The PDK used here is IHP SG13G2 with a modified .lib file: the timing, capacitance and power values were changed, while the .lef, .gds and wire RC files are unchanged. All results below are for the modified .lib, and differ from what the original PDK gives.

==> src/rtl/error_monitor_reader_if.sv <==
// Bus bundle between the processor-side read logic and error_monitor_reader.
// The master modport is the requester/environment side and the slave modport is the reader.
interface error_monitor_reader_if #(
    parameter int NBITS = 26
);
    // Strobe semantics, no backpressure: RD_REQ is a level that is accepted only while
    // RD_BUSY=0. SER_DATA is meaningful only while SER_VALID=1, and a bit advances on each
    // BIT_STB. RD_DONE is a single-cycle completion pulse.
    logic             BIT_STB;
    logic             RD_REQ;
    logic [NBITS-1:0] EM_N;
    logic             SER_DATA;
    logic             SER_VALID;
    logic             RD_BUSY;
    logic             RD_DONE;
    logic             EMRS1;
    logic             EMRS2;
    logic             OVERRUN;
    logic             EM_ANY;

    modport master (
        output BIT_STB, RD_REQ, EM_N,
        input  SER_DATA, SER_VALID, RD_BUSY, RD_DONE, EMRS1, EMRS2, OVERRUN, EM_ANY
    );

    modport slave (
        input  BIT_STB, RD_REQ, EM_N,
        output SER_DATA, SER_VALID, RD_BUSY, RD_DONE, EMRS1, EMRS2, OVERRUN, EM_ANY
    );
endinterface

==> src/rtl/error_monitor_reader.sv <==
// Error monitor read side: snapshot EM latches, shift them out serially, then pulse EMRS1/EMRS2.
// Define ERRMON_PARITY_EN to append an odd-parity bit after the last error bit.
module error_monitor_reader #(
    parameter int NBITS   = 26,
    parameter int SPLIT   = 13,
    parameter int RST_LEN = 2
) (
    input  logic                   SIM_CLK,
    input  logic                   SIM_RST,
    error_monitor_reader_if.slave  bus,
    output logic [2:0]             dbg_state
);
    typedef enum logic [2:0] {
        S_IDLE    = 3'd0,
        S_CAPTURE = 3'd1,
        S_SHIFT   = 3'd2,
        S_CLEAR   = 3'd3,
        S_DONE    = 3'd4
    } state_e;

    localparam int CW = $clog2(NBITS + 2);
    localparam int RW = (RST_LEN > 1) ? $clog2(RST_LEN) : 1;
`ifdef ERRMON_PARITY_EN
    localparam int NSENT = NBITS + 1;
`else
    localparam int NSENT = NBITS;
`endif
    localparam logic [CW-1:0] LAST     = CW'(NSENT - 1);
    localparam logic [RW-1:0] RCNT_END = RW'(RST_LEN - 1);

    state_e           state_q, state_d;
    logic [NBITS-1:0] snap_q, snap_d;
    logic [CW-1:0]    cnt_q, cnt_d;
    logic [RW-1:0]    rcnt_q, rcnt_d;
    logic             sup1_q, sup1_d;
    logic             sup2_q, sup2_d;
    logic             overrun_q, overrun_d;
    logic             em_any_q, em_any_d;

    logic [NBITS-1:0] em_set;
    logic [NBITS-1:0] late;
    logic [NBITS:0]   word;
    logic             ser_data, ser_valid, emrs1, emrs2;

    assign em_set = ~bus.EM_N;
    // Errors that are latched now but were absent from the snapshot would be lost by a clear.
    assign late   = em_set & ~snap_q;

`ifdef ERRMON_PARITY_EN
    assign word = {~^snap_q, snap_q};
`else
    assign word = {1'b0, snap_q};
`endif

    always_comb begin
        state_d   = state_q;
        snap_d    = snap_q;
        cnt_d     = cnt_q;
        rcnt_d    = rcnt_q;
        sup1_d    = sup1_q;
        sup2_d    = sup2_q;
        overrun_d = overrun_q;
        em_any_d  = |em_set;
        ser_data  = 1'b0;
        ser_valid = 1'b0;
        emrs1     = 1'b0;
        emrs2     = 1'b0;

        unique case (state_q)
            S_IDLE: begin
                if (bus.RD_REQ) begin
                    state_d   = S_CAPTURE;
                    overrun_d = 1'b0;
                    sup1_d    = 1'b0;
                    sup2_d    = 1'b0;
                end
            end
            S_CAPTURE: begin
                snap_d  = em_set;
                cnt_d   = '0;
                state_d = S_SHIFT;
            end
            S_SHIFT: begin
                ser_valid = 1'b1;
                ser_data  = word[cnt_q];
                if (|late[SPLIT-1:0])     sup1_d = 1'b1;
                if (|late[NBITS-1:SPLIT]) sup2_d = 1'b1;
                if (bus.BIT_STB) begin
                    cnt_d = cnt_q + 1'b1;
                    if (cnt_q == LAST) begin
                        state_d = S_CLEAR;
                        rcnt_d  = '0;
                    end
                end
            end
            S_CLEAR: begin
                emrs1 = (|snap_q[SPLIT-1:0]) & ~sup1_q;
                emrs2 = (|snap_q[NBITS-1:SPLIT]) & ~sup2_q;
                if (sup1_q || sup2_q) overrun_d = 1'b1;
                if (rcnt_q == RCNT_END) state_d = S_DONE;
                else                    rcnt_d  = rcnt_q + 1'b1;
            end
            S_DONE: begin
                state_d = S_IDLE;
            end
            default: begin
                state_d = S_IDLE;
            end
        endcase
    end

    always_ff @(posedge SIM_CLK) begin
        if (SIM_RST) begin
            state_q   <= S_IDLE;
            snap_q    <= '0;
            cnt_q     <= '0;
            rcnt_q    <= '0;
            sup1_q    <= 1'b0;
            sup2_q    <= 1'b0;
            overrun_q <= 1'b0;
            em_any_q  <= 1'b0;
        end else begin
            state_q   <= state_d;
            snap_q    <= snap_d;
            cnt_q     <= cnt_d;
            rcnt_q    <= rcnt_d;
            sup1_q    <= sup1_d;
            sup2_q    <= sup2_d;
            overrun_q <= overrun_d;
            em_any_q  <= em_any_d;
        end
    end

    // Outputs decode the registered state, so a reset edge drops them all at once.
    assign bus.SER_DATA  = ser_data;
    assign bus.SER_VALID = ser_valid;
    assign bus.RD_BUSY   = (state_q != S_IDLE);
    assign bus.RD_DONE   = (state_q == S_DONE);
    assign bus.EMRS1     = emrs1;
    assign bus.EMRS2     = emrs2;
    assign bus.OVERRUN   = overrun_q;
    assign bus.EM_ANY    = em_any_q;
    assign dbg_state     = state_q;
endmodule

==> src/flat_wrapper.sv <==
// flat-port wrapper written by rule: the top's interface ports become plain ports
module error_monitor_reader_flat 
#(
    parameter int NBITS   = 26,
    parameter int SPLIT   = 13,
    parameter int RST_LEN = 2
)
  (SIM_CLK, SIM_RST, dbg_state, bus_BIT_STB, bus_RD_REQ, bus_EM_N, bus_SER_DATA, bus_SER_VALID, bus_RD_BUSY, bus_RD_DONE, bus_EMRS1, bus_EMRS2, bus_OVERRUN, bus_EM_ANY);
  error_monitor_reader_if #(.NBITS(NBITS)) bus_i ();
  input  logic SIM_CLK;
  input  logic SIM_RST;
  output logic [2:0] dbg_state;
  input wire logic [$bits(bus_i.BIT_STB)-1:0] bus_BIT_STB;
  input wire logic [$bits(bus_i.RD_REQ)-1:0] bus_RD_REQ;
  input wire logic [$bits(bus_i.EM_N)-1:0] bus_EM_N;
  output wire logic [$bits(bus_i.SER_DATA)-1:0] bus_SER_DATA;
  output wire logic [$bits(bus_i.SER_VALID)-1:0] bus_SER_VALID;
  output wire logic [$bits(bus_i.RD_BUSY)-1:0] bus_RD_BUSY;
  output wire logic [$bits(bus_i.RD_DONE)-1:0] bus_RD_DONE;
  output wire logic [$bits(bus_i.EMRS1)-1:0] bus_EMRS1;
  output wire logic [$bits(bus_i.EMRS2)-1:0] bus_EMRS2;
  output wire logic [$bits(bus_i.OVERRUN)-1:0] bus_OVERRUN;
  output wire logic [$bits(bus_i.EM_ANY)-1:0] bus_EM_ANY;
  assign bus_i.BIT_STB = bus_BIT_STB;
  assign bus_i.RD_REQ = bus_RD_REQ;
  assign bus_i.EM_N = bus_EM_N;
  assign bus_SER_DATA = bus_i.SER_DATA;
  assign bus_SER_VALID = bus_i.SER_VALID;
  assign bus_RD_BUSY = bus_i.RD_BUSY;
  assign bus_RD_DONE = bus_i.RD_DONE;
  assign bus_EMRS1 = bus_i.EMRS1;
  assign bus_EMRS2 = bus_i.EMRS2;
  assign bus_OVERRUN = bus_i.OVERRUN;
  assign bus_EM_ANY = bus_i.EM_ANY;
  error_monitor_reader #(.NBITS(NBITS), .SPLIT(SPLIT), .RST_LEN(RST_LEN)) u_core (.SIM_CLK(SIM_CLK), .SIM_RST(SIM_RST), .bus(bus_i), .dbg_state(dbg_state));
endmodule
==> config.mk <==
export PLATFORM = ihp-sg13g2
export DESIGN_NAME = error_monitor_reader_flat
export DESIGN_NICKNAME = d
export VERILOG_FILES = /design/src/rtl/error_monitor_reader_if.sv /design/src/rtl/error_monitor_reader.sv /design/src/flat_wrapper.sv
export SDC_FILE = /design/constraint.sdc
export NUM_CORES = 1
export LEC_CHECK = 0
export ABC_AREA = 1
export ABC_CLOCK_PERIOD_IN_PS = 1430
export BUFFER_PORTS_ARGS = -buffer_cell sg13g2_buf_1
export CORE_ASPECT_RATIO = 0.75
export CORE_UTILIZATION = 57
export DETAILED_ROUTE_END_ITERATION = 12
export GPL_TIMING_DRIVEN = 0
export LIB_FILES = /design/modified/sg13g2_stdcell_typ_1p20V_25C.lib
export MAX_ROUTING_LAYER = Metal4
export PLACE_DENSITY = 0.82
export SYNTH_ARGS = -nofsm -noshare
export SYNTH_HDL_FRONTEND = slang
export SYNTH_SLANG_ARGS = --single-unit
==> constraint.sdc <==
create_clock -name SIM_CLK -period 1.43 [get_ports SIM_CLK]
set_input_delay 0.286 -clock SIM_CLK [delete_from_list [all_inputs] [get_ports SIM_CLK]]
set_output_delay 0.286 -clock SIM_CLK [all_outputs]
set_load 0.005 [all_outputs]
==> ihp-sg13g2_excerpts/config.mk <==
# Some lines of ihp-sg13g2/config.mk
# A value set with ?= is a default, which the design's own settings replace.
export DONT_USE_CELLS += \
sg13g2_lgcp_1 \
sg13g2_sighold \
sg13g2_slgcp_1 \
sg13g2_dfrbp_2
export MIN_ROUTING_LAYER    ?= Metal2
export MAX_ROUTING_LAYER    ?= Metal5
==> ihp-sg13g2_excerpts/tech.lef <==
# Some lines of ihp-sg13g2/lef/sg13g2_tech.lef
LAYER Metal1
  TYPE ROUTING ;
  DIRECTION HORIZONTAL ;
  PITCH 0.42 ;
  WIDTH 0.16 ;
END Metal1
LAYER Metal2
  TYPE ROUTING ;
  DIRECTION VERTICAL ;
  PITCH 0.48 ;
  WIDTH 0.20 ;
END Metal2
LAYER Metal3
  TYPE ROUTING ;
  DIRECTION HORIZONTAL ;
  PITCH 0.42 ;
  WIDTH 0.20 ;
END Metal3
LAYER Metal4
  TYPE ROUTING ;
  DIRECTION VERTICAL ;
  PITCH 0.48 ;
  WIDTH 0.20 ;
END Metal4
LAYER Metal5
  TYPE ROUTING ;
  DIRECTION HORIZONTAL ;
  PITCH 0.42 ;
  WIDTH 0.20 ;
END Metal5
# Some lines of ihp-sg13g2/lef/sg13g2_stdcell.lef
SITE CoreSite
  CLASS CORE ;
  SIZE 0.48 BY 3.78 ;
END CoreSite
==> ihp-sg13g2_excerpts/setRC.tcl <==
# Some lines of ihp-sg13g2/setRC.tcl
# kohm/um and pF/um, for estimates until the routed wires are extracted.
set_layer_rc -layer Metal2 -resistance 2.53519E-03 -capacitance 1.69121E-04
set_layer_rc -layer Metal3 -resistance 1.54329E-03 -capacitance 1.82832E-04
set_layer_rc -layer Metal4 -resistance 6.31424E-04 -capacitance 1.66454E-04
set_layer_rc -layer Metal5 -resistance 6.84051E-04 -capacitance 8.57431E-05
set_wire_rc -signal -resistance 2.07259E-03 -capacitance 1.73072E-04
set_wire_rc -clock -resistance 2.48603E-03 -capacitance 1.44812E-04
==> ihp-sg13g2_excerpts/modified/cells.lib <==
/* modified .lib (not the original values) */
/* Excerpt of the modified library that the flow read. It holds, for a selection of cell families,
   the type with the most instances after synthesis of run 1. It also covers part of the worst setup
   path after layout of run 1. Some of that path's arcs have their delay table, with only the index
   points near the path's slews and loads. The other tables are samples, cut to their first index
   points. Other cells, attributes and tables are omitted. */
/* /design/modified/sg13g2_stdcell_typ_1p20V_25C.lib (modified) */
library (sg13g2_stdcell_typ_1p20V_25C) {
  delay_model : table_lookup;
  capacitive_load_unit (1,pf);
  leakage_power_unit : "1pW";
  time_unit : "1ns";
  voltage_unit : "1V";
  nom_voltage : 1.2;
  power_lut_template (POWER_7x7ds1) {
    variable_1 : input_transition_time;
    variable_2 : total_output_net_capacitance;
  }
  lu_table_template (TIMING_DELAY_7x7ds1) {
    variable_1 : input_net_transition;
    variable_2 : total_output_net_capacitance;
  }
  power_lut_template (passive_POWER_7x1ds1) {
    variable_1 : input_transition_time;
  }
  cell (sg13g2_a21oi_1) {
    area : 9.072;
    cell_leakage_power : 236.967;
    pin (Y) {
      direction : "output";
      function : "!((A1*A2)+B1)";
      max_capacitance : 0.3;
      timing () {
        related_pin : "A2";
        timing_sense : negative_unate;
        timing_type : combinational;
        cell_rise (TIMING_DELAY_7x7ds1) {
          index_1 ("0.0186, 0.0966");
          index_2 ("0.001, 0.0234, 0.039");
          values ( \
            "0.0489015, 0.165941, 0.24635", \
            "0.0739808, 0.195477, 0.276011" \
          );
        }
      }
      internal_power () {
        related_pin : "B1";
        rise_power (POWER_7x7ds1) {
          index_1 ("0.0186, 0.0966");
          index_2 ("0.001, 0.0234");
          values ( \
            "0.00310874, 0.003729", \
            "0.00302634, 0.00338401" \
          );
        }
      }
    }
    pin (A1) {
      direction : "input";
      capacitance : 0.0037674;
    }
    pin (A2) {
      direction : "input";
      capacitance : 0.00381186;
    }
    pin (B1) {
      direction : "input";
      capacitance : 0.00359786;
    }
  }
  cell (sg13g2_and3_1) {
    area : 12.7008;
    cell_leakage_power : 175.994;
    pin (X) {
      direction : "output";
      function : "(A*B*C)";
      max_capacitance : 0.3;
      timing () {
        related_pin : "A";
        timing_sense : positive_unate;
        timing_type : combinational;
        cell_rise (TIMING_DELAY_7x7ds1) {
          index_1 ("0.0186, 0.0966, 0.174");
          index_2 ("0.001, 0.0234");
          values ( \
            "0.0916984, 0.168818", \
            "0.124134, 0.201774", \
            "0.147746, 0.226952" \
          );
        }
      }
    }
    pin (A) {
      direction : "input";
      capacitance : 0.00233286;
    }
    pin (B) {
      direction : "input";
      capacitance : 0.00231326;
    }
    pin (C) {
      direction : "input";
      capacitance : 0.00232068;
    }
  }
  cell (sg13g2_buf_1) {
    area : 7.2576;
    cell_leakage_power : 223.944;
    pin (X) {
      direction : "output";
      function : "A";
      max_capacitance : 0.3;
    }
    pin (A) {
      direction : "input";
      capacitance : 0.0028066;
    }
  }
  cell (sg13g2_buf_8) {
    area : 23.5872;
    pin (X) {
      direction : "output";
      function : "A";
      max_capacitance : 2.4;
      timing () {
        related_pin : "A";
        timing_sense : positive_unate;
        timing_type : combinational;
        cell_fall (TIMING_DELAY_7x7ds1) {
          index_1 ("0.0186, 0.0966, 0.174");
          index_2 ("0.001, 0.1872, 0.312");
          values ( \
            "0.0567367, 0.115726, 0.147872", \
            "0.0901782, 0.150256, 0.182456", \
            "0.112443, 0.174469, 0.206682" \
          );
        }
      }
    }
    pin (A) {
      direction : "input";
      capacitance : 0.0106216;
    }
  }
  cell (sg13g2_dfrbpq_1) {
    area : 48.9888;
    cell_leakage_power : 857.667;
    pin (Q) {
      direction : "output";
      function : "IQ";
      max_capacitance : 0.3;
    }
    pin (CLK) {
      direction : "input";
      capacitance : 0.00293586;
      internal_power () {
        rise_power (passive_POWER_7x1ds1) {
          index_1 ("0.0186, 0.0966");
          values ( \
            "0.013919, 0.0134322" \
          );
        }
      }
    }
    pin (D) {
      direction : "input";
      capacitance : 0.0015048;
    }
    pin (RESET_B) {
      direction : "input";
      capacitance : 0.00539186;
    }
    ff (IQ,IQN) {
      clear : "RESET_B'";
      clocked_on : "CLK";
      next_state : "D";
    }
  }
  cell (sg13g2_dfrbpq_2) {
    area : 50.8032;
    pin (Q) {
      direction : "output";
      function : "IQ";
      max_capacitance : 0.6;
      timing () {
        related_pin : "CLK";
        timing_sense : non_unate;
        timing_type : rising_edge;
        cell_fall (TIMING_DELAY_7x7ds1) {
          index_1 ("0.0186, 0.0966, 0.174");
          index_2 ("0.001, 0.0468, 0.078");
          values ( \
            "0.260202, 0.357504, 0.412196", \
            "0.318822, 0.416011, 0.470763", \
            "0.358313, 0.455495, 0.510253" \
          );
        }
      }
    }
    pin (CLK) {
      direction : "input";
      capacitance : 0.0029458;
    }
    pin (D) {
      direction : "input";
      capacitance : 0.00150868;
    }
    pin (RESET_B) {
      direction : "input";
      capacitance : 0.00543856;
    }
    ff (IQ,IQN) {
      clear : "RESET_B'";
      clocked_on : "CLK";
      next_state : "D";
    }
  }
  cell (sg13g2_inv_1) {
    area : 5.4432;
    cell_leakage_power : 66.7834;
    pin (Y) {
      direction : "output";
      function : "!(A)";
      max_capacitance : 0.3;
      timing () {
        related_pin : "A";
        timing_sense : negative_unate;
        timing_type : combinational;
        cell_rise (TIMING_DELAY_7x7ds1) {
          index_1 ("0.0186, 0.0966");
          index_2 ("0.001, 0.0234");
          values ( \
            "0.0281736, 0.116309", \
            "0.0545718, 0.174509" \
          );
        }
      }
      internal_power () {
        related_pin : "A";
        rise_power (POWER_7x7ds1) {
          index_1 ("0.0186, 0.0966");
          index_2 ("0.001, 0.0234");
          values ( \
            "0.00192833, 0.00247971", \
            "0.00192776, 0.00217278" \
          );
        }
      }
    }
    pin (A) {
      direction : "input";
      capacitance : 0.0025807;
    }
  }
  cell (sg13g2_nand2_1) {
    area : 7.2576;
    cell_leakage_power : 85.3079;
    pin (Y) {
      direction : "output";
      function : "!(A*B)";
      max_capacitance : 0.3;
      timing () {
        related_pin : "A";
        timing_sense : negative_unate;
        timing_type : combinational;
        cell_fall (TIMING_DELAY_7x7ds1) {
          index_1 ("0.0186, 0.0966");
          index_2 ("0.001, 0.0234");
          values ( \
            "0.0298478, 0.122901", \
            "0.0524019, 0.163943" \
          );
        }
      }
    }
    pin (A) {
      direction : "input";
      capacitance : 0.00317452;
    }
    pin (B) {
      direction : "input";
      capacitance : 0.00327593;
    }
  }
  cell (sg13g2_nor2_1) {
    area : 7.2576;
    cell_leakage_power : 108.63;
    pin (Y) {
      direction : "output";
      function : "!(A+B)";
      max_capacitance : 0.3;
    }
    pin (A) {
      direction : "input";
      capacitance : 0.00307109;
    }
    pin (B) {
      direction : "input";
      capacitance : 0.00294825;
    }
  }
  cell (sg13g2_nor2_2) {
    area : 10.8864;
    pin (Y) {
      direction : "output";
      function : "!(A+B)";
      max_capacitance : 0.3;
      timing () {
        related_pin : "A";
        timing_sense : negative_unate;
        timing_type : combinational;
        cell_rise (TIMING_DELAY_7x7ds1) {
          index_1 ("0.0186, 0.0966");
          index_2 ("0.001, 0.0234");
          values ( \
            "0.0527888, 0.142312", \
            "0.0840557, 0.183443" \
          );
        }
      }
    }
    pin (A) {
      direction : "input";
      capacitance : 0.00586135;
    }
    pin (B) {
      direction : "input";
      capacitance : 0.00566036;
    }
  }
  cell (sg13g2_o21ai_1) {
    area : 9.072;
    cell_leakage_power : 125.374;
    pin (Y) {
      direction : "output";
      function : "!((A1+A2)*B1)";
      max_capacitance : 0.3;
      timing () {
        related_pin : "A1";
        timing_sense : negative_unate;
        timing_type : combinational;
        cell_rise (TIMING_DELAY_7x7ds1) {
          index_1 ("0.0186, 0.0966, 0.174");
          index_2 ("0.001, 0.0234");
          values ( \
            "0.0922413, 0.308605", \
            "0.131581, 0.353324", \
            "0.15716, 0.391596" \
          );
        }
      }
    }
    pin (A1) {
      direction : "input";
      capacitance : 0.00310183;
    }
    pin (A2) {
      direction : "input";
      capacitance : 0.00307335;
    }
    pin (B1) {
      direction : "input";
      capacitance : 0.00295286;
    }
  }
  cell (sg13g2_or2_1) {
    area : 9.072;
    cell_leakage_power : 216.003;
    pin (X) {
      direction : "output";
      function : "(A+B)";
      max_capacitance : 0.3;
      timing () {
        related_pin : "A";
        timing_sense : positive_unate;
        timing_type : combinational;
        cell_rise (TIMING_DELAY_7x7ds1) {
          index_1 ("0.0186, 0.0966, 0.174");
          index_2 ("0.001, 0.0234");
          values ( \
            "0.055803, 0.121118", \
            "0.0925951, 0.158428", \
            "0.116322, 0.183015" \
          );
        }
      }
    }
    pin (A) {
      direction : "input";
      capacitance : 0.00286375;
    }
    pin (B) {
      direction : "input";
      capacitance : 0.00266466;
    }
  }
  cell (sg13g2_tiehi) {
    area : 7.2576;
    cell_leakage_power : 113.229;
    pin (L_HI) {
      direction : "output";
      function : "1";
    }
  }
  cell (sg13g2_xnor2_1) {
    area : 14.5152;
    cell_leakage_power : 340.842;
    pin (Y) {
      direction : "output";
      function : "!(A^B)";
      max_capacitance : 0.3;
      timing () {
        related_pin : "A";
        timing_sense : non_unate;
        timing_type : combinational;
        cell_rise (TIMING_DELAY_7x7ds1) {
          index_1 ("0.0186, 0.0966, 0.174");
          index_2 ("0.001, 0.0234, 0.039");
          values ( \
            "0.0478686, 0.164045, 0.243185", \
            "0.0721053, 0.192353, 0.271814", \
            "0.0871615, 0.216803, 0.29695" \
          );
        }
      }
    }
    pin (A) {
      direction : "input";
      capacitance : 0.00697102;
    }
    pin (B) {
      direction : "input";
      capacitance : 0.0063095;
    }
  }
}
# results with the modified .lib
After elaboration in Yosys (flattened, before gate mapping)
Index checks and enable logic that the tools add are counted.

Bits in registers: 39. Input port bits: 30. Output and inout port bits: 11.

Add/subtract/negate cells: 2. Order comparisons: 1. Equality and inequality tests: 12. Multiplexer cells: 24. Bitwise gates (word level): 7. Reduce and logical (&&, ||, !) cells: 18.

Operators by type and width (count): inverter 26 bit (2); OR reduction 13 bit (4); bitwise AND 26 bit (1); OR reduction 26 bit (1); 2-to-1 mux 1 bit (12); 2-to-1 mux 3 bit (4); case mux 3 bit (4 select lines) (1); AND reduction 3 bit (4); != test 2 x 1 -> 1 bit (second input constant) (5); case mux 5 bit (2 select lines) (1); case mux 1 bit (2 select lines) (4); nonzero test 2 bit (4); equality test 3 x 2 -> 1 bit (second input constant) (2); less-than comparator 5 x 6 -> 1 bit (second input constant) (1); adder 5 x 1 -> 5 bit (second input constant) (1); binary-select mux 1 bit (select 5 bit) (1); equality test 5 bit (second input constant) (1); 2-to-1 mux 5 bit (1); != test 2 bit (second input constant) (2); AND reduction 4 bit (1); equality test 3 x 1 -> 1 bit (second input constant) (1); equality test 3 bit (second input constant) (1); logical NOT 3 bit (1); nonzero test 3 bit (1); 5 further kinds (7).

Depth between registers and ports, before layout
Gate-level depths: netlist of run 1.

Depth after elaboration: 5. Gate-level depth with buffers: 10. Gate-level depth less buffers: 9.

Least setup slack after synthesis of run 1
Ideal clock, no wire load.

Path type: register -> register. From: register u_core.state_q[0], in the netlist u_core.dbg_state[0]. To: register u_core.cnt_q[3]. Setup time: 0.192 ns. Arrival time: 1.084 ns. Data required time: 1.238 ns. Setup slack: 0.154 ns. Stages on the path, launching flop included: 9. Path buffers: 0. Clock period less this slack: 1.276 ns. Path through: dfrbpq_1 -> nor2_2 -> inv_2 -> nor2_2 -> nand2_2 -> nand2_2 -> nand3_1 -> xnor2_1 -> nor2_2.

Cells in the longest elaborated chain, start to end: 3.

RTL lines: start, declared (line error_monitor_reader.sv:31) `state_e state_q, state_d;`; start signal, assigned (line error_monitor_reader.sv:123) `state_q <= state_d;`; equality test 3 x 2 -> 1 bit or equality test 3 x 1 -> 1 bit (tied branches) (line error_monitor_reader.sv:69) `unique case (state_q)`; != test 2 bit (no source line) or nonzero test 2 bit (tied branches); AND reduction 2 bit (no source line); end signal, assigned (line error_monitor_reader.sv:125) `cnt_q <= cnt_d;`; end, declared (line error_monitor_reader.sv:33) `logic [CW-1:0] cnt_q, cnt_d;`.

Parallel ways exist; a longest one is shown, timed or not. A chain may end at the register's enable or synchronous reset.

Worst setup path after layout of run 1
From: register u_core.cnt_q[0]. To: output bus_SER_DATA.

Cells in the longest elaborated chain, start to end: 3.

RTL lines: binary-select mux 1 bit (select 5 bit) (line error_monitor_reader.sv:85) `ser_data = word[cnt_q];`; 2-to-1 mux 1 bit (implied by the code) (line error_monitor_reader.sv:85); 2-to-1 mux 1 bit (line error_monitor_reader.sv:69); end, declared (line flat_wrapper.sv:16) `output wire logic [$bits(bus_i.SER_DATA)-1:0] bus_SER_DATA;`.

No other way between the ends. The select of a mux whose other input is x is not followed.

Cells and area after synthesis of run 1, for the excerpt's cell types
Cells by type: inv_1 (count 72, area of all instances 391.9 µm²); a21oi_1 (count 53, area of all instances 480.8 µm²); nand2_1 (count 49, area of all instances 355.6 µm²); dfrbpq_1 (count 39, area of all instances 1910.6 µm²); o21ai_1 (count 29, area of all instances 263.1 µm²); buf_1 (count 11, area of all instances 79.8 µm²); nor2_1 (count 11, area of all instances 79.8 µm²); nor2_2 (count 3, area of all instances 32.7 µm²); xnor2_1 (count 2, area of all instances 29.0 µm²); or2_1 (count 2, area of all instances 18.1 µm²); and3_1 (count 1, area of all instances 12.7 µm²); tiehi (count 1, area of all instances 7.3 µm²); other types (11) (count 58, area of all instances 582.2 µm²); all cells (count 331, area of all instances 4243.6 µm²).

Slew, load and delay along the final worst setup path of run 1
With extracted wires. A load is pins plus wire; the timer also models wire resistance, so a delay can differ from the table's value at that load.

Path type: register -> output. Launch clock arrival: 0.2148 ns.

Arc by arc: dfrbpq_2 (pins CLK to Q, transitions rise to fall, input wire delay 0.0000 ns, input slew 0.0383 ns, load capacitance 0.0197 pF, arc delay 0.3145 ns, arrival at the output 0.5293 ns); buf_8 (pins A to X, transitions fall to fall, input wire delay 0.0004 ns, input slew 0.0667 ns, load capacitance 0.0668 pF, arc delay 0.0981 ns, arrival at the output 0.6278 ns); nor2_2 (pins A to Y, transitions fall to rise, input wire delay 0.0008 ns, input slew 0.0363 ns, load capacitance 0.0166 pF, arc delay 0.1235 ns, arrival at the output 0.7521 ns); buf_2 (pins A to X, transitions rise to rise, input wire delay 0.0002 ns, input slew 0.1152 ns, load capacitance 0.0135 pF, arc delay 0.1069 ns, arrival at the output 0.8592 ns); nand2_1 (pins A to Y, transitions rise to fall, input wire delay 0.0002 ns, input slew 0.0372 ns, load capacitance 0.0065 pF, arc delay 0.0592 ns, arrival at the output 0.9187 ns); a21oi_1 (pins A2 to Y, transitions fall to rise, input wire delay 0.0001 ns, input slew 0.0514 ns, load capacitance 0.0043 pF, arc delay 0.0771 ns, arrival at the output 0.9958 ns); nand2_1 (pins A to Y, transitions rise to fall, input wire delay 0.0000 ns, input slew 0.0807 ns, load capacitance 0.0046 pF, arc delay 0.0652 ns, arrival at the output 1.0610 ns); nand2_1 (pins A to Y, transitions fall to rise, input wire delay 0.0000 ns, input slew 0.0475 ns, load capacitance 0.0088 pF, arc delay 0.0551 ns, arrival at the output 1.1161 ns); a21oi_2 (pins B1 to Y, transitions rise to fall, input wire delay 0.0001 ns, input slew 0.0531 ns, load capacitance 0.0083 pF, arc delay 0.0348 ns, arrival at the output 1.1510 ns); nor2_2 (pins A to Y, transitions fall to rise, input wire delay 0.0001 ns, input slew 0.0458 ns, load capacitance 0.0076 pF, arc delay 0.0912 ns, arrival at the output 1.2422 ns); buf_2 (pins A to X, transitions rise to rise, input wire delay 0.0001 ns, input slew 0.0718 ns, load capacitance 0.0090 pF, arc delay 0.0845 ns, arrival at the output 1.3268 ns).

Arrival time: 1.3269 ns. Data required time: 1.1440 ns. Setup slack: -0.1829 ns.

# results with the modified .lib
==> metrics.txt, run 1 <==
status=finished with violations; failing checks=negative setup slack; Clock Latency Late Sink=0.22 ns; CP max FO=7; clock sink total=39; number of vias per cell=5.72; net switching power=1070 uW; Worst slew margin=89.0%; max-cap check violation count=0; Final WS setup=-0.183 ns; Register Area=0.00193 mm^2; Yosys top cell area share=45.0%; Hold WC Path Type=input pin to flop; GR Overflow Total=0; Non-Filler Instances=466; Post-Syn Area=0.00424 mm^2; Min Clock Period, post-route=1.61 ns; flops & latches, synth=39; die width=135 um; # setup viols final=2; setup TNS=-0.228 ns; crit end category=primary output; Inserted Clock Buffers=9; clk_skew=0.00379 ns; Startpoint Class=flop; Switching Share=24.6%; total global-route track usage=13.6%; Iteration-0 DRC Markers=212; Clk pwr share=15.3%; Yosys cell types=23; hpwl dp=7530 um; largest cells by area after synthesis=dfrbpq_1 (45%), a21oi_1 (11%), inv_1 (9.2%); combinational power share=29.7%; Ant. Diodes=0; I/O pin total=41; HP Start=bus_EM_N[15]; Hold Violations, Final=0; most instantiated library cell after synthesis=inv_1; Reg power frac=55.0%; routed via count=2666; num tapcells=0; Initial Util=59.5%; Worst-Margin Slew=0.276 ns; wire per inst=22.2 um; Worst Path Arrival=1.33 ns; peak supply drop=8.80 mV; Cell Int Power=3260 uW; Final Net Count=497; antenna violations before repair=0; RR Startpoint=u_core.dbg_state[0]$_SDFFE_PP0P_; CTS tree=built; crit path from=u_core.cnt_q[0]$_SDFFE_PP0P_; top post-synthesis cells by count=inv_1 (72), a21oi_1 (53), nand2_1 (49), dfrbpq_1 (39), o21ai_1 (29); DR pass1 iterations=4; multi-input logic area=0.00191 mm^2; placed cell count=420; fmax=620 MHz; final antenna-violating net count=0; Die Ht=110 um; Core ar.=0.00714 mm^2; Cells after Synth=331; share of layout cells above drive strength 1=18.5%; Critical Path RT=1.14 ns; warnings from Yosys=1; I/O Buffers=39; Synth Flop Type=dfrbpq_1; sequential share of the synthesized area=45.0%; die area=0.0148 mm^2; gpl congestion=0.636; Clk pin slew, worst setup/hold paths=0.04 ns; Row Count=19; max-fanout violation count=0; Slew Viols, Final=0; filler instances=332; Root Driver=buf_4; Final period util=113%; Setup CP Type=flop to primary output; Hold Buf Count CTS=0; post-route DRC violation count=0; pre-CTS setup slack=-0.246 ns; Detailed Route WL=10300 um; largest net degree at the start of global routing=9; PD cells=772 mW/mm^2; Yosys top cell by area=dfrbpq_1; vias in the first global route=2689; first-pass GRT wire length=16200 um; RSZ-0062 raised after global routing=true; LEAKAGE=0.220 uW; CTS H-tree lvls=3; area grow syn2layout=32.1%; fin util=78.6%; Syn Area/Cell=12.8 um^2; CTS Buffer Depth=2
==> flip-flops by register name, summed over array words and instances, names as in the netlist <==
register and count:
u_core.sup2_q 1, u_core.snap_q 26, u_core.cnt_q 5, u_core.bus.EM_ANY 1, u_core.bus.OVERRUN 1, u_core.dbg_state 3, u_core.sup1_q 1, u_core.rcnt_q 1
==> final cells by class <==
cell class	count	area share, %
plain buffers	12	2.39
inverters	74	8.54
repair buffers	88	12.9
flip-flops and latches	39	34.5
clock buffers	10	2.49
multi-input cells	204	34.1
tie cells	39	5.05
==> placed cells by master, fill, tap and decap left out <==
master,netlist,routed
a21oi_1,53,49
buf_4,0,10
buf_1,11,85
nand4_1,14,14
xnor2_1,2,2
buf_16,0,2
inv_4,0,7
nand2_1,49,45
tiehi,1,39
nor3_2,0,3
nand3_1,17,17
o21ai_1,29,29
nand2b_1,1,1
a21o_1,2,2
nor2_2,3,6
nor4_2,0,2
a22oi_1,7,7
or2_1,2,2
dfrbpq_2,0,12
and3_1,1,1
nand2_2,2,6
dfrbpq_1,39,27
a21oi_2,0,4
inv_2,2,21
buf_2,2,11
nand3b_1,1,1
nor3_1,6,3
nor4_1,4,2
nor2_1,11,8
inv_1,72,46
buf_8,0,2
==> path summary, 6_finish.rpt <==
check                           slack, ns  cells after the start                                to
worst min-delay path                 0.28                      2    u_core.snap_q[15]$_SDFFE_PP0P_
worst max-delay path                -0.18                     10                      bus_SER_DATA
worst max register to register       0.06                     10  u_core.dbg_state[1]$_SDFFE_PP0P_
worst min register to register       0.46                      2     u_core.snap_q[8]$_SDFFE_PP0P_
==> cells by family after synthesis <==
group	Yosys count	synth area share, %
simple gates	111	22.3
compound gates	91	19.9
buf+inv	87	11.9
flops	39	45.0
xor+xnor	2	0.684
other cells	1	0.171
==> per-stage QoR <==
step	hold slack, ns	total power (uW)	cell area [um^2]
after floorplan	0.376	2990	4520
after global placement	0.416	3230	4800
after detailed placement	0.440	3300	4890
after CTS	0.261	4160	5400
after global routing	0.267	4500	5610
final	0.278	4330	5610
==> power groups by stage <==
| stage | Clock [uW] | Combinational, uW | Sequential, uW |
|---|---|---|---|
| after floorplan | 0 | 657 | 2330 |
| after detailed placement | 0 | 946 | 2360 |
| after global routing | 716 | 1390 | 2390 |
| after CTS | 669 | 1130 | 2360 |
| after global placement | 0 | 885 | 2350 |
| final | 663 | 1280 | 2380 |
==> worst max-delay path, stage by stage (launching register included) <==
cell	delay, ns
dfrbpq_2	0.31
buf_8	0.10
nor2_2	0.12
buf_2	0.11
nand2_1	0.06
a21oi_1	0.08
nand2_1	0.07
nand2_1	0.06
a21oi_2	0.03
nor2_2	0.09
buf_2	0.08
==> metal layers <==
layer	routed length [um]	vias to the layer above	global-route usage (%)
Metal1	-	1346	-
Metal2	4800	1197	22.5
Metal3	4750	123	16.8
Metal4	777	0	0.560
Metal5	0	-	-
==> what timing repair did <==
item                                    in CTS  in global routing
pin swaps                                   12                 15
setup buffers                               18                 20
gates resized for setup                     61                 23
endpoints found under the setup margin      24                 30
(Power assumes the default switching activity.)
==> inputs of run 2 (changes only) <==
--- a/config.mk
+++ b/config.mk
@@ -5,7 +5,6 @@
 export SDC_FILE = /design/constraint.sdc
 export NUM_CORES = 1
 export LEC_CHECK = 0
-export ABC_AREA = 1
 export ABC_CLOCK_PERIOD_IN_PS = 1430
 export BUFFER_PORTS_ARGS = -buffer_cell sg13g2_buf_1
 export CORE_ASPECT_RATIO = 0.75
# results with the modified .lib
==> metrics.txt, run 2 <==
Syn Area/Cell=15.0 um^2 (was 12.8 um^2); Ant. Diodes=0 (unchanged); Root Driver=buf_4 (unchanged); Iteration-0 DRC Markers=176 (was 212); max reg flops=26 (unchanged); Synth Flop Type=dfrbpq_1 (unchanged); Hold Buf Count CTS=0 (unchanged); I/O Buffers=40 (was 39); Worst-Margin Slew=0.347 ns (was 0.276 ns); die width=133 um (was 135 um); Register Area=0.00193 mm^2 (unchanged); most common cell after layout, fill and taps aside=nor2_1 (was buf_1); Hold Violations, Final=0 (unchanged); number of vias per cell=6.03 (was 5.72); wire per inst=25.2 um (was 22.2 um); Worst Path Arrival=1.41 ns (was 1.33 ns); I/O pin total=41 (unchanged); sequential share of the synthesized area=46.2% (was 45.0%); crit end category=primary output (unchanged); largest cells by area after synthesis=dfrbpq_1 (46%), nor2_1 (16%), a21oi_1 (7.9%) (was dfrbpq_1 (45%), a21oi_1 (11%), inv_1 (9.2%)); most frequent cells in the layout=nor2_1 (72), buf_1 (61), tiehi (39), a21oi_1 (35), dfrbpq_1 (27) (was buf_1 (85), a21oi_1 (49), inv_1 (46), nand2_1 (45), tiehi (39)); Setup CP Type=flop to primary output (unchanged); total global-route track usage=12.9% (was 13.6%); num tapcells=0 (unchanged); clock sink total=39 (unchanged); Initial Util=58.7% (was 59.5%); final antenna-violating net count=0 (unchanged); Startpoint Class=flop (unchanged); multi-input logic area=0.00221 mm^2 (was 0.00191 mm^2); Design Area, Final=0.00546 mm^2 (was 0.00561 mm^2); routed via count=2383 (was 2666); Row Count=19 (unchanged); crit path from=u_core.cnt_q[0]$_SDFFE_PP0P_ (unchanged); Min Clock Period, post-route=1.70 ns (was 1.61 ns); Core ar.=0.00703 mm^2 (was 0.00714 mm^2); # setup viols final=2 (unchanged); max-cap check violation count=0 (unchanged); Crit path largest cell delay=0.32 ns (was 0.31 ns); Critical Path RT=1.14 ns (about the same); Inserted Clock Buffers=9 (unchanged); clk_skew=0.00475 ns (was 0.00379 ns); first-pass GRT wire length=15100 um (was 16200 um); LEAKAGE=0.225 uW (was 0.220 uW); slowest CP cell=dfrbpq_2 (unchanged); Final WS setup=-0.268 ns (was -0.183 ns); die area=0.0145 mm^2 (was 0.0148 mm^2); PD cells=630 mW/mm^2 (was 772 mW/mm^2); Final Net Count=426 (was 497); CTS H-tree lvls=3 (unchanged); most instantiated library cell after synthesis=nor2_1 (was inv_1); Post-Syn Area=0.00413 mm^2 (was 0.00424 mm^2); failing checks=negative setup slack (unchanged); Yosys cell types=29 (was 23); post-route DRC violation count=0 (unchanged); RR Startpoint=u_core.dbg_state[1]$_SDFFE_PP0P_ (was u_core.dbg_state[0]$_SDFFE_PP0P_); worst hold margin=0.322 ns (was 0.278 ns); HP Start=bus_BIT_STB (was bus_EM_N[15]); top post-synthesis cells by count=nor2_1 (91), dfrbpq_1 (39), a21oi_1 (36), nor4_1 (15) (was inv_1 (72), a21oi_1 (53), nand2_1 (49), dfrbpq_1 (39), o21ai_1 (29)); Cells after Synth=276 (was 331); CP max FO=7 (unchanged); Die Ht=109 um (was 110 um); Worst slew margin=86.2% (was 89.0%); largest net degree at the start of global routing=9 (unchanged); DR pass1 iterations=4 (unchanged); Most common cell on crit path=nor4_2 (was nand2_1); CP Cell Sequence=buf_4, nor2b_1, a21oi_1, nor4_2, nor4_2, a22oi_1, buf_1 (was buf_8, nor2_2, buf_2, nand2_1, a21oi_1, nand2_1, nand2_1, a21oi_2, nor2_2, buf_2); Yosys top cell by area=dfrbpq_1 (unchanged); hpwl dp=7150 um (was 7530 um); vias in the first global route=2381 (was 2689); Placed Area=0.00481 mm^2 (was 0.00489 mm^2); status=finished with violations (unchanged); CTS Buffer Depth=2 (unchanged); Hold WC Path Type=input pin to flop (unchanged); flops & latches, synth=39 (unchanged); warnings from Yosys=1 (unchanged); peak supply drop=5.99 mV (was 8.80 mV); antenna violations before repair=0 (unchanged); area grow syn2layout=32.1% (about the same); RSZ-0062 raised after global routing=true (unchanged); filler instances=338 (was 332); Top reg by flops=u_core.snap_q (unchanged); Slew Viols, Final=0 (unchanged); Clock Latency Late Sink=0.21 ns (was 0.22 ns); CTS tree=built (unchanged); Clk pin slew, worst setup/hold paths=0.04 ns (about the same); gpl congestion=0.603 (was 0.636); Yosys top cell area share=46.2% (was 45.0%); max-fanout violation count=0 (unchanged); Detailed Route WL=9970 um (was 10300 um); fmax=589 MHz (was 620 MHz); Final period util=119% (was 113%); share of layout cells above drive strength 1=21.3% (was 18.5%); GR Overflow Total=0 (unchanged)
[run 2: changes by cell type after synthesis, moves of 6 or more]
| cell | delta |
|---|---|
| nand3_1 | -15 |
| o21ai_1 | -23 |
| inv_1 | -65 |
| a21oi_1 | -17 |
| nor4_1 | +11 |
| nor3_1 | +6 |
| nand2_1 | -43 |
| nor2_1 | +80 |
[run 2: path summary, 6_finish.rpt]
| path | cells past startpoint | end | slack (ns) |
|---|---|---|---|
| worst min-delay path | 3 | u_core.cnt_q[1]$_SDFFE_PP0P_ | 0.32 |
| worst min register to register | 2 | u_core.bus.OVERRUN$_SDFFE_PP0P_ | 0.43 |
| worst max-delay path | 7 | bus_SER_DATA | -0.27 |
| worst max register to register | 6 | u_core.cnt_q[1]$_SDFFE_PP0P_ | 0.03 |
[run 2: timing repair]
| item | 4_1_cts | 5_1_grt |
|---|---|---|
| setup buffers | 9 | 8 |
| resized for setup | 37 | 46 |
| pin swaps | 6 | 8 |
| endpoints found under the setup margin | 29 | 32 |
[run 2: area by class of cell]
cell class                 instances  area share, %
buffer                            13           2.79
multi-input combinational        215           40.4
timing repair buffer              72           12.9
inverter                           7          0.731
clock buffer                      10           2.56
tie                               39           5.19
sequential                        39           35.4
[run 2: per-stage QoR]
| stage | total power [uW] | TNS [ns] | util [%] | worst slack, ns | cells |
|---|---|---|---|---|---|
| 2_1_floorplan | 2420 | 0 | - | 0.139 | 314 |
| 3_3_place_gp | 2560 | -0.0745 | 66.8 | -0.0745 | 354 |
| 3_5_place_dp | 2610 | -3.66 | 68.3 | -0.209 | 369 |
| 4_1_cts | 3300 | -0.173 | 73.7 | -0.148 | 388 |
| 5_1_grt | 3550 | -0.637 | 77.6 | -0.386 | 395 |
| 6_report | 3440 | -0.330 | 77.6 | -0.268 | 395 |
[run 2: routing by layer]
metal   vias up  routed length (um)  global-route usage [%]
Metal1     1203                   -                       -
Metal2     1067                4990                    22.7
Metal3      113                4280                    14.6
Metal4        0                 694                   0.923
Metal5        -                   0                       -
[run 2: worst max-delay path, delay by kind of cell, from the launching register on]
kind | cells | cell delay [ns]
AOI/OAI and AO/OA | 2 | 0.22
buffers and inverters | 2 | 0.20
DFF | 1 | 0.32
and+or+nand+nor | 3 | 0.47
[run 2: where the power goes]
part           switching, uW  internal (uW)
Combinational            319            368
Clock                    260            393
Sequential              71.0           2030
[run 2: cell families after synthesis]
logic type / after synthesis / share of synthesized area [%]
AND/OR/NAND/NOR: 160 / 33.2
AO/OA/AOI/OAI: 48 / 11.0
flip-flops: 39 / 46.2
buffers and inverters: 21 / 4.52
multiplexers: 5 / 4.13
XOR/XNOR: 2 / 0.703
other: 1 / 0.176
==> inputs of run 3 (changes only) <==
--- a/config.mk
+++ b/config.mk
@@ -6,7 +6,7 @@
 export NUM_CORES = 1
 export LEC_CHECK = 0
 export ABC_CLOCK_PERIOD_IN_PS = 1430
-export BUFFER_PORTS_ARGS = -buffer_cell sg13g2_buf_1
+export BUFFER_PORTS_ARGS = -buffer_cell sg13g2_buf_2
 export CORE_ASPECT_RATIO = 0.75
 export CORE_UTILIZATION = 57
 export DETAILED_ROUTE_END_ITERATION = 12
# results with the modified .lib
==> metrics.txt, run 3 (synthesis gave the netlist of run 2 again) <==
most frequent cells in the layout=nor2_1 (87), buf_2 (51), tiehi (39), a21oi_1 (35), dfrbpq_1 (27) (was nor2_1 (72), buf_1 (61), tiehi (39), a21oi_1 (35), dfrbpq_1 (27)); Design Area, Final=0.00539 mm^2 (was 0.00546 mm^2); clock sink total=39 (unchanged); CP max FO=8 (was 7); most common cell after layout, fill and taps aside=nor2_1 (unchanged); # setup viols final=3 (was 2); share of layout cells above drive strength 1=27.8% (was 21.3%); Row Count=19 (unchanged); Hold Violations, Final=0 (unchanged); clk_skew=0.00727 ns (was 0.00475 ns); worst hold margin=0.308 ns (was 0.322 ns); Final WS setup=-0.150 ns (was -0.268 ns); Top reg by flops=u_core.snap_q (unchanged); setup TNS=-0.191 ns (was -0.330 ns); max-cap check violation count=0 (unchanged); first-pass GRT wire length=14800 um (was 15100 um); Iteration-0 DRC Markers=158 (was 176); Final Net Count=423 (was 426); I/O Buffers=40 (unchanged); Detailed Route WL=9410 um (was 9970 um); CTS tree=built (unchanged); PD cells=627 mW/mm^2 (was 630 mW/mm^2); gpl congestion=0.603 (about the same); Slew Viols, Final=0 (unchanged); Root Driver=buf_4 (unchanged); Clock Latency Late Sink=0.22 ns (was 0.21 ns); post-route DRC violation count=0 (unchanged); GR Overflow Total=0 (unchanged); Worst Path Arrival=1.29 ns (was 1.41 ns); CTS Buffer Depth=2 (unchanged); Startpoint Class=flop (unchanged); Final Power=3380 uW (was 3440 uW); peak supply drop=5.43 mV (was 5.99 mV); LEAKAGE=0.239 uW (was 0.225 uW); Die Ht=109 um (unchanged); vias in the first global route=2401 (was 2381); Worst-Margin Slew=0.313 ns (was 0.347 ns); hpwl dp=6940 um (was 7150 um); status=finished with violations (unchanged); final antenna-violating net count=0 (unchanged); Worst slew margin=87.5% (was 86.2%); routed via count=2365 (was 2383); internal reg-to-reg setup slack=0.09 ns (was 0.03 ns); Critical Path RT=1.14 ns (about the same); Clk pin slew, worst setup/hold paths=0.04 ns (about the same); Final period util=111% (was 119%); Inserted Clock Buffers=9 (unchanged); total global-route track usage=12.7% (was 12.9%); antenna violations before repair=0 (unchanged); largest net degree at the start of global routing=9 (unchanged); Placed Area=0.00488 mm^2 (was 0.00481 mm^2); wire per inst=24.0 um (was 25.2 um); max reg flops=26 (unchanged); Initial Util=58.7% (unchanged); Ant. Diodes=0 (unchanged); die width=133 um (unchanged); fmax=633 MHz (was 589 MHz); area grow syn2layout=30.6% (was 32.1%); crit end category=primary output (unchanged); Setup CP Type=flop to primary output (unchanged); DR pass1 iterations=4 (unchanged); Hold WC Path Type=input pin to flop (unchanged); Core ar.=0.00703 mm^2 (unchanged); die area=0.0145 mm^2 (unchanged); RSZ-0062 raised after global routing=true (unchanged); max-fanout violation count=0 (unchanged); Hold Buf Count CTS=0 (unchanged); CTS H-tree lvls=3 (unchanged); pre-CTS setup slack=-0.196 ns (was -0.209 ns); Min Clock Period, post-route=1.58 ns (was 1.70 ns); num tapcells=0 (unchanged); I/O pin total=41 (unchanged); failing checks=negative setup slack (unchanged); number of vias per cell=6.03 (about the same)
run 3: timing repair:
item / 4_1_cts / 5_1_grt
pin swaps: 6 / 3
setup buffers: 7 / 6
gates resized for setup: 40 / 19
setup endpoints to repair: 28 / 30
cloned: 0 / 0
run 3: critical path: stages, from the launching register on:
cell,delay (ns)
dfrbpq_2,0.37
buf_8,0.11
buf_16,0.07
mux4_1,0.22
o21ai_1,0.13
a22oi_1,0.09
buf_2,0.09
run 3: final cells by class:
type                    instances  area (um^2)
plain buffers                  14          160
clock buffers                  10          140
fillers                       327         1640
inverters                       7         38.1
multi-input cells             215         2160
flip-flops and latches         39         1930
tie cells                      39          283
repair buffers                 68          686
run 3: path summary, 6_finish.rpt:
path	from	endpoint	cells after the start
hold / removal	bus_BIT_STB	u_core.cnt_q[1]$_SDFFE_PP0P_	3
setup reg to reg	u_core.dbg_state[1]$_SDFFE_PP0P_	u_core.snap_q[2]$_SDFFE_PP0P_	10
setup / recovery	u_core.cnt_q[1]$_SDFFE_PP0P_	bus_SER_DATA	6
hold reg to reg	u_core.bus.OVERRUN$_SDFFE_PP0P_	u_core.bus.OVERRUN$_SDFFE_PP0P_	2
run 3: routing by layer:
| metal | global-route usage [%] | vias to the layer above | wire (um) |
|---|---|---|---|
| Metal1 | - | 1196 | - |
| Metal2 | 21.5 | 1066 | 4650 |
| Metal3 | 15.2 | 103 | 4210 |
| Metal4 | 0.636 | 0 | 557 |
| Metal5 | - | - | 0 |
run 3: metrics by stage:
stage | util, % | instances
2_1_floorplan | - | 314
3_3_place_gp | 67.8 | 354
3_5_place_dp | 69.4 | 369
4_1_cts | 74.7 | 386
5_1_grt | 76.7 | 392
6_report | 76.7 | 392
run 3: report_power, final:
group          switching, uW  internal [uW]
combinational            286            341
sequential              76.1           2030
clock                    261            393
